### src/rtl/mic_frame_scheduler.sv
// Buffers stereo mic frames, feeds them left-then-right into one shared filter
// datapath, and re-pairs the tagged filter results into stereo output frames.
module mic_frame_scheduler #(
    parameter int DEPTH = 4,
    parameter int WIDTH = 16,
    parameter int CNT_W = 8
) (
    input  logic                   clock_in,
    input  logic                   reset_n_in,
    input  logic                   enable_in,
    input  logic [WIDTH-1:0]       left_sample_in,
    input  logic [WIDTH-1:0]       right_sample_in,
    input  logic                   new_sample_in,
    output logic [WIDTH-1:0]       sample_out,
    output logic                   channel_out,
    output logic                   valid_out,
    input  logic                   ready_in,
    input  logic [WIDTH-1:0]       result_in,
    input  logic                   result_channel_in,
    input  logic                   result_valid_in,
    output logic [WIDTH-1:0]       left_result_out,
    output logic [WIDTH-1:0]       right_result_out,
    output logic                   pair_valid_out,
    output logic [$clog2(DEPTH):0] fifo_count_out,
    output logic [CNT_W-1:0]       overflow_count_out,
    output logic                   order_error_out
);

    localparam int PTR_W = $clog2(DEPTH);

    typedef enum logic [1:0] {IDLE, SEND_L, SEND_R} state_t;

    state_t             r_state;
    state_t             w_next_state;
    logic [2*WIDTH-1:0] r_mem [DEPTH];
    logic [PTR_W-1:0]   r_wr_ptr;
    logic [PTR_W-1:0]   r_rd_ptr;
    logic [PTR_W-1:0]   w_rd_next;
    logic [PTR_W:0]     r_count;
    logic [CNT_W-1:0]   r_ovf;
    logic [WIDTH-1:0]   r_sample;
    logic [WIDTH-1:0]   w_sample_next;
    logic               w_valid;
    logic               w_channel;
    logic               w_pop;
    logic               w_full;
    logic               w_push;
    logic               w_drop;

    logic [WIDTH-1:0]   r_left;
    logic [WIDTH-1:0]   r_right;
    logic               r_left_vld;
    logic               r_right_vld;
    logic               r_order_err;
    logic               w_pair;

    assign w_rd_next = r_rd_ptr + 1'b1;
    assign w_full    = (r_count == (PTR_W+1)'(DEPTH));
    assign w_pop     = (r_state == SEND_R) && ready_in;
    // A full FIFO still accepts a frame when the head leaves in the same cycle.
    assign w_push    = new_sample_in && (!w_full || w_pop);
    assign w_drop    = new_sample_in && w_full && !w_pop;

    always_ff @(posedge clock_in) begin
        if (w_push) r_mem[r_wr_ptr] <= {left_sample_in, right_sample_in};
    end

    always_ff @(posedge clock_in or negedge reset_n_in) begin
        if (!reset_n_in) begin
            r_wr_ptr <= '0;
            r_rd_ptr <= '0;
            r_count  <= '0;
            r_ovf    <= '0;
            r_sample <= '0;
        end else begin
            if (w_push) r_wr_ptr <= r_wr_ptr + 1'b1;
            if (w_pop)  r_rd_ptr <= w_rd_next;
            case ({w_push, w_pop})
                2'b10:   r_count <= r_count + 1'b1;
                2'b01:   r_count <= r_count - 1'b1;
                default: r_count <= r_count;
            endcase
            if (w_drop && (r_ovf != '1)) r_ovf <= r_ovf + 1'b1;
            r_sample <= w_sample_next;
        end
    end

    always_ff @(posedge clock_in or negedge reset_n_in) begin
        if (!reset_n_in) r_state <= IDLE;
        else             r_state <= w_next_state;
    end

    always_comb begin
        w_next_state = r_state;
        case (r_state)
            IDLE:    if (enable_in && (r_count != '0)) w_next_state = SEND_L;
            SEND_L:  if (ready_in) w_next_state = SEND_R;
            SEND_R:  if (ready_in) w_next_state = (enable_in && (r_count > (PTR_W+1)'(1))) ? SEND_L : IDLE;
            default: w_next_state = IDLE;
        endcase
    end

    // Output register only reloads on a state change, so it holds under backpressure.
    always_comb begin
        w_valid       = 1'b0;
        w_channel     = 1'b0;
        w_sample_next = r_sample;
        case (r_state)
            IDLE: begin
                if (w_next_state == SEND_L) w_sample_next = r_mem[r_rd_ptr][2*WIDTH-1:WIDTH];
            end
            SEND_L: begin
                w_valid = 1'b1;
                if (ready_in) w_sample_next = r_mem[r_rd_ptr][WIDTH-1:0];
            end
            SEND_R: begin
                w_valid   = 1'b1;
                w_channel = 1'b1;
                if (w_next_state == SEND_L) w_sample_next = r_mem[w_rd_next][2*WIDTH-1:WIDTH];
            end
            default: begin
                w_valid   = 1'b0;
                w_channel = 1'b0;
            end
        endcase
    end

    assign w_pair = r_left_vld && r_right_vld;

    always_ff @(posedge clock_in or negedge reset_n_in) begin
        if (!reset_n_in) begin
            r_left      <= '0;
            r_right     <= '0;
            r_left_vld  <= 1'b0;
            r_right_vld <= 1'b0;
            r_order_err <= 1'b0;
        end else begin
            if (w_pair) begin
                r_left_vld  <= 1'b0;
                r_right_vld <= 1'b0;
            end
            // A result landing on the pulse cycle opens the next pair rather than colliding.
            if (result_valid_in) begin
                if (result_channel_in) begin
                    r_right     <= result_in;
                    r_right_vld <= 1'b1;
                    if (r_right_vld && !w_pair) r_order_err <= 1'b1;
                end else begin
                    r_left      <= result_in;
                    r_left_vld  <= 1'b1;
                    if (r_left_vld && !w_pair) r_order_err <= 1'b1;
                end
            end
        end
    end

    assign sample_out         = r_sample;
    assign channel_out        = w_channel;
    assign valid_out          = w_valid;
    assign fifo_count_out     = r_count;
    assign overflow_count_out = r_ovf;
    assign left_result_out    = r_left;
    assign right_result_out   = r_right;
    assign pair_valid_out     = w_pair;
    assign order_error_out    = r_order_err;

endmodule

### config.mk
export PLATFORM = asap7
export DESIGN_NAME = mic_frame_scheduler
export DESIGN_NICKNAME = d
export VERILOG_FILES = /design/src/rtl/mic_frame_scheduler.sv
export SDC_FILE = /design/constraint.sdc
export NUM_CORES = 1
export LEC_CHECK = 0
export BUFFER_PORTS_ARGS = -buffer_cell BUFx2_ASAP7_75t_R
export CAP_MARGIN = 20
export CELL_PAD_IN_SITES_DETAIL_PLACEMENT = 1
export CELL_PAD_IN_SITES_GLOBAL_PLACEMENT = 2
export CORE_MARGIN = 1
export CORE_UTILIZATION = 39
export CORNER = BC
export CTS_CLUSTER_SIZE = 40
export DETAILED_ROUTE_END_ITERATION = 10
export PLACE_DENSITY_LB_ADDON = 0.1
export SYNTH_ARGS = -nofsm -noshare
export SYNTH_HDL_FRONTEND = slang
export SYNTH_SLANG_ARGS = --single-unit
### constraint.sdc
# times in ps, capacitances in fF
create_clock -name clock_in -period 252 [get_ports clock_in]
set_input_delay 50.4 -clock clock_in [delete_from_list [all_inputs] [get_ports clock_in]]
set_output_delay 50.4 -clock clock_in [all_outputs]
set_load 0.5 [all_outputs]
==> results of run 1 <==
-- synthesized netlist by cell type (3+ instances only) --
cell type | instances | area [um2]
NOR2x1 | 52 | 4.55
AND3x1 | 131 | 11.5
OA21x2 | 37 | 3.78
AO221x1 | 15 | 2.19
OR3x1 | 7 | 0.612
AO32x1 | 17 | 1.98
BUFx4f | 3 | 0.350
BUFx12f | 6 | 1.57
INVx1 | 198 | 8.66
NAND2x1 | 105 | 9.19
AO21x2 | 109 | 11.1
AO21x1 | 103 | 9.01
BUFx6f | 7 | 1.02
DFFASRHQNx1 | 68 | 25.8
BUFx2 | 53 | 3.86
BUFx3 | 7 | 0.612
DFFHQNx1 | 128 | 37.3
XNOR2x2 | 9 | 1.44
AND2x2 | 8 | 0.700
OR4x1 | 5 | 0.510
OA211x2 | 36 | 4.20
-- worst max path at each step --
stage                     start            end  slack, ps  cells after the start
detailed placement   r_state[0]  sample_out[8]         30                      6
floorplan            r_state[1]    r_mem[1][0]         50                      7
global route         r_state[0]      valid_out          3                      5
global placement     r_state[0]  sample_out[7]         30                      6
finish              r_rd_ptr[1]  sample_out[7]          1                      6
CTS                  r_state[0]      valid_out        0.4                      5
-- layout by cell type, fill, tap and decap left out, types with 3 or more instances in the layout --
| master | synthesis | routed |
|---|---|---|
| INVx1 | 198 | 197 |
| BUFx2 | 53 | 135 |
| AND3x1 | 131 | 131 |
| DFFHQNx1 | 128 | 128 |
| AO21x2 | 109 | 109 |
| AO21x1 | 103 | 103 |
| NAND2x1 | 105 | 103 |
| DFFASRHQNx1 | 68 | 68 |
| TIEHIx1 | 1 | 68 |
| NOR2x1 | 52 | 51 |
| OA21x2 | 37 | 37 |
| OA211x2 | 36 | 36 |
| BUFx3 | 7 | 23 |
| AO32x1 | 17 | 17 |
| BUFx10 | 0 | 16 |
| AO221x1 | 15 | 15 |
| BUFx6f | 7 | 10 |
| XNOR2x2 | 9 | 9 |
| AND2x2 | 8 | 7 |
| OR3x1 | 7 | 7 |
| OR4x1 | 5 | 5 |
| INVx2 | 2 | 4 |
| BUFx24 | 0 | 4 |
| INVx3 | 0 | 3 |
-- power by group through the flow --
stage | clock network [W] | logic (W) | registers, W
after detailed placement | 0 | 0.00319 | 0.00241
after global placement | 0 | 0.00318 | 0.00241
after floorplan | 0 | 0.00276 | 0.00236
final | 0.00105 | 0.00323 | 0.00237
after global routing | 0.00110 | 0.00340 | 0.00240
after CTS | 0.00107 | 0.00322 | 0.00237
-- through the flow --
stage / cells / setup slack [ps] / power [W]
floorplan: 1191 / 50.2 / 0.00512
global placement: 1401 / 29.8 / 0.00559
detailed placement: 1401 / 30.4 / 0.00560
CTS: 1452 / 0.396 / 0.00666
global route: 1455 / 3.13 / 0.00690
finish: 1455 / 1.37 / 0.00665
-- layer usage --
| layer | track usage [%] | vias to the layer above | routed length (um) |
|---|---|---|---|
| M1 | - | 3978 | - |
| M2 | 22.5 | 5673 | 1470 |
| M3 | 18.6 | 420 | 1680 |
| M4 | 2.08 | 87 | 196 |
| M5 | 2.50 | 0 | 91 |
| M6 | 0 | 0 | 0 |
| M7 | 0 | - | 0 |
-- flip-flops by register name, summed over array words and instances, names as in the netlist --
register            count
r_mem                 128
left_result_out        16
right_result_out       16
sample_out             16
overflow_count_out      8
fifo_count_out          3
r_rd_ptr                2
r_state                 2
r_wr_ptr                2
order_error_out         1
r_left_vld              1
r_right_vld             1
-- cells by family (layout without fill, tap and decap cells) --
logic type,count (synthesis),in the layout,synth area share [%]
AO/OA/AOI/OAI,322,322,23.1
XOR/XNOR,10,10,1.14
buffers and inverters,277,401,11.4
flip-flops,196,196,44.3
other,1,68,0.0307
AND/OR/NAND/NOR,318,318,19.9
-- critical path, delay by kind of cell, from the launching register on --
kind,cells,cell delay (ps)
simple gates,1,28
compound gates,4,80
flops,1,53
buf+inv,1,31
-- cell type report --
cell class | count | share of cell area, %
Multi-Input combinational cell | 650 | 39.0
Sequential cell | 196 | 39.0
Timing Repair Buffer | 169 | 8.50
Inverter | 201 | 5.49
Clock buffer | 23 | 3.18
Tap cell | 140 | 2.52
Tie cell | 68 | 1.84
Clock inverter | 8 | 0.433
-- timing repair --
action	4_1_cts	5_1_grt
resized for setup	0	5
pin swaps	0	2
setup endpoints to repair	1	8
setup buffers	2	3
hold buffers	18	0
hold endpoints to repair	39	0
==> results.tsv, run 1 <==
stage	metric	value	unit
outcome	status	finished, final reports clean	
pwr	clkPwrFrac	15.8	%
timing	maxSlewViolCount	0	
die	fp-row-count	70	
timing	slew_headroom	57.0	%
cells_and_area	utilization	44.9	%
synth	async_reset_ff_share	34.7	%
detailed_routing	drt-total-wl	3430	um
pwr	power_density	41100	nW/um2
die	start_util	39.5	%
pwr	swShare	35.9	%
global_routing	grtUsageTotal	9.34	%
worst_setup_path	worstSetupStartpointType	flip-flop	
pwr	switchingPower	0.00239	W
pwr	sequentialPowerShare	35.6	%
pwr	p_leak	89.7	nW
synth	synth-seq-cells	196	
synth	netlist_instances	1124	
synth	syn_area_per_cell	0.127	um2
synth	ys_seq_area_share	44.3	%
timing	worst_hold_slack	5.64	ps
clock_network	cts_buffer_depth	2	
detailed_routing	drtAntennaViolNets	0	
clock_network	cts_buffers	17	
timing	fin_crit	251	ps
pwr	pwr-share-comb	48.6	%
cells_and_area	nets	1358	
detailed_routing	drt_iter0_markers	225	
run	maxCapViolCount	0	
cells_and_area	seqCellArea	63.1	um2
timing	worst_pin_slew	138	ps
clock_network	cts-root-buf	BUFx4	
detailed_routing	drtPass1Iterations	4	
detailed_routing	route.vias.total	10200	
global_routing	grt_max_degree	81	
timing	timing.fmax	3.99	GHz
timing	rsz0062_at_grt	false	
worst_setup_path	path_cells	BUFx24 > NAND2x1 > OA211x2 > AO21x1 > AO221x1 > OA21x2	
cells_and_area	multi_input_area	63.1	um2
synth	synth_area	142	um2
detailed_routing	drt-vias-per-instance	6.98	
cells_and_area	drive_gt1_share	31.3	%
cells_and_area	syn_to_final_growth	13.7	%
die	fp.dieW	21.1	um
synth	yosysWarnings	1	
timing	setup_tns	0	ps
detailed_routing	drc	0	
worst_setup_path	crit_required	302	ps
global_routing	grt_overflow_total	0	
cells_and_area	diodes	0	
cells_and_area	final.fill_count	2416	
clock_network	cts_tree	done	
min_path	hold_path_class	input port to asynchronous set/reset pin	
clock_network	clk_pin_slew	14	ps
place	gp_congestion	0.555	
die	fp.coreArea	360	um2
synth	synth.distinct_cells	37	
place	dpl_cell_area	154	um2
clock_network	htreeDepth	4	
place	portBuffers	117	
worst_setup_path	setup.worst_path.class	flip-flop to flip-flop	
worst_setup_path	crit_fanout	80	
worst_setup_path	reg2reg_to	sample_out[7]	
clock_network	clkLatencyLatePin	65	ps
worst_setup_path	worstReg2RegStart	r_rd_ptr[1]	
die	dieArea	445	um2
detailed_routing	routedWlPerCell	2.36	um
pwr	irDropWorstVdd	0.00986	V
worst_setup_path	end_kind	flip-flop	
die	io_pins	118	
worst_setup_path	cp_data_arrival_time	301	ps
worst_setup_path	cpPeakStageDelay	53	ps
worst_setup_path	r2r_slack	1	ps
timing	period_share	99.5	%
timing	clock_skew	4.38	ps
worst_setup_path	critPathSlowestCell	DFFASRHQNx1	
die	chipHeight	21.1	um
timing	setup_viol	0	
global_routing	grt_first_pass_wirelength	5260	um
worst_setup_path	rr_worst_depth	6	
clock_network	cts.sinks	196	
global_routing	grt_pass1_vias	9523	
cells_and_area	stdcell_area	162	um2
place	hpwlAfterDp	2330	um
synth	synth_top_flop_cell	DFFHQNx1	
pwr	p_int	0.00426	W
timing	finalHoldViolCount	0	
Power figures use the tool's default switching activity.
==> run 2, diff against run 1 <==
- CORE_MARGIN: 1 -> 0.5
==> run 2 against run 1 <==
The run now ends with setup timing unresolved. Worst hold slack better by 2.3 ps. Register-to-register slack worse by 25 ps. Clock skew down 0.41 ps. Utilization about the same. Critical path depth up 1. Flip-flop and latch count unchanged. Fmax down 9.1%. Sequential power about the same. Routed wire length down 3.8%. Total power down 0.97%. Clock power down 5%. Largest power group unchanged. Design area down 0.22%.
==> results.tsv, run 2 (synthesis gave the netlist of run 1 again) <==
stage	metric	value	unit
clock_network	cts_buffer_depth	2	
worst_setup_path	crit_required	311	ps
outcome	status	complete, but fails checks	
timing	setup_ws	-23.7	ps
timing	maxSlewViolCount	0	
cells_and_area	nets	1360	
die	chipHeight	20.1	um
global_routing	grt_pass1_vias	9725	
detailed_routing	drt_iter0_markers	181	
detailed_routing	route.vias.total	10100	
global_routing	grt_first_pass_wirelength	5110	um
timing	timing.fmax	3.63	GHz
die	fp.dieW	20.1	um
cells_and_area	diodes	0	
cells_and_area	drive_gt1_share	31.3	%
die	io_pins	118	
detailed_routing	drtPass1Iterations	4	
outcome	violations	setup timing	
place	hpwlAfterDp	2200	um
clock_network	cts-root-buf	BUFx4	
pwr	power_density	40800	nW/um2
die	fp.coreArea	359	um2
worst_setup_path	end_kind	flip-flop	
detailed_routing	routedWlPerCell	2.26	um
cells_and_area	final_cell_mix	197 x INVx1, 136 x BUFx2, 131 x AND3x1	
timing	finalHoldViolCount	0	
detailed_routing	drt-vias-per-instance	6.91	
die	start_util	39.6	%
die	fp-row-count	70	
cells_and_area	syn_to_final_growth	13.4	%
detailed_routing	drtAntennaViolNets	0	
worst_setup_path	worstSetupStartpointType	flip-flop	
global_routing	grt_max_degree	51	
detailed_routing	drt-total-wl	3300	um
place	gp_congestion	0.537	
clock_network	cts.sinks	196	
pwr	p_leak	89.2	nW
clock_network	cts_buffers	17	
worst_setup_path	cp_data_arrival_time	335	ps
timing	period_share	109	%
timing	clock_skew	3.97	ps
timing	setup_tns	-526	ps
worst_setup_path	crit_fanout	50	
cells_and_area	largest_register_ffs	128	
worst_setup_path	setup.worst_path.class	flip-flop to flip-flop	
timing	fin_crit	276	ps
detailed_routing	drc	0	
run	maxCapViolCount	0	
clock_network	htreeDepth	4	
global_routing	grt_overflow_total	0	
min_path	hold_path_class	input port to asynchronous set/reset pin	
timing	setup_viol	33	
place	portBuffers	117	
worst_setup_path	r2r_slack	-24	ps
cells_and_area	final_common_cell	INVx1	
cells_and_area	final.fill_count	2410	
timing	worst_pin_slew	182	ps
clock_network	clkLatencyLatePin	65	ps
pwr	irDropWorstVdd	0.00859	V
global_routing	grtUsageTotal	10.0	%
clock_network	cts_tree	done	
pwr	p_total	0.00659	W
clock_network	clk_pin_slew	13	ps
cells_and_area	largest_register	r_mem	
timing	slew_headroom	43.2	%
die	dieArea	404	um2
-- run 2: cell types whose count changed in the layout (fill, tap and decap cells not counted), moves of 2 or more --
| cell | before | now |
|---|---|---|
| BUFx24 | 4 | 0 |
| BUFx5 | 0 | 2 |
| BUFx12 | 1 | 5 |
| NAND2x1 | 103 | 105 |
| BUFx6f | 10 | 16 |
| BUFx3 | 23 | 20 |
| INVx6 | 2 | 0 |
| NAND2x2 | 2 | 0 |
-- run 2: timing repair --
action / in CTS / in global routing
setup buffers: 3 / 2
hold buffers: 18 / 0
endpoints found under the setup margin: 1 / 1
gates resized for setup: 1 / 1
hold endpoints to repair: 43 / 0
pin swaps: 1 / 0
-- run 2: path summary, 6_finish.rpt --
check	startpoint	endpoint	cells after the start
setup / recovery	r_state[1]	r_mem[2][15]	7
hold reg to reg	overflow_count_out[7]	overflow_count_out[7]	1
min in group clock_in	right_sample_in[14]	r_mem[0][14]	2
max in group asynchronous	reset_n_in	sample_out[7]	3
setup reg to reg	r_state[1]	r_mem[2][15]	7
hold / removal	reset_n_in	overflow_count_out[2]	2
-- run 2: layout make-up --
class | count | area (um2) | area share, %
clock buffers | 27 | 5.07 | 3.14
clock inverters | 5 | 0.423 | 0.262
inverters | 201 | 8.88 | 5.50
multi-input cells | 650 | 63.0 | 39.0
flip-flops and latches | 196 | 63.1 | 39.1
well taps | 140 | 4.08 | 2.53
tie cells | 68 | 2.97 | 1.84
repair buffers | 171 | 13.9 | 8.63
-- run 2: routing by layer --
metal	routed length [um]	global-route usage, %	vias to the layer above	part of all wire, %
M1	-	-	3983	-
M5	76	2.46	0	2.3
M3	1590	20.0	383	48
M6	0	0	0	0
M4	207	2.12	91	6.3
M7	0	0	-	0
M2	1430	24.5	5611	43
-- run 2: where the power goes --
part	total, W	switching, W	internal (W)
Sequential	0.00235	0.000337	0.00201
Combinational	0.00323	0.00159	0.00164
Clock	0.00100	0.000436	0.000566
Total	0.00659	0.00236	0.00422
-- run 2: metrics by stage --
step	hold WS, ps	area, um2	util (%)	cells	setup slack [ps]
2_1_floorplan	33.5	145	-	1191	50.2
3_3_place_gp	40.5	154	42.9	1403	23.8
3_5_place_dp	40.4	154	42.9	1403	21.3
4_1_cts	3.96	161	44.9	1456	5.37
5_1_grt	3.21	161	44.9	1458	-0.282
6_report	7.98	161	44.9	1458	-23.7
-- run 2: critical path, cell delays in order (launching register included) --
cell	delay (ps)
DFFASRHQNx1	57
INVx4	9
BUFx3	14
AND3x4	20
OA211x2	36
BUFx6f	24
AND3x1	34
AO21x2	18
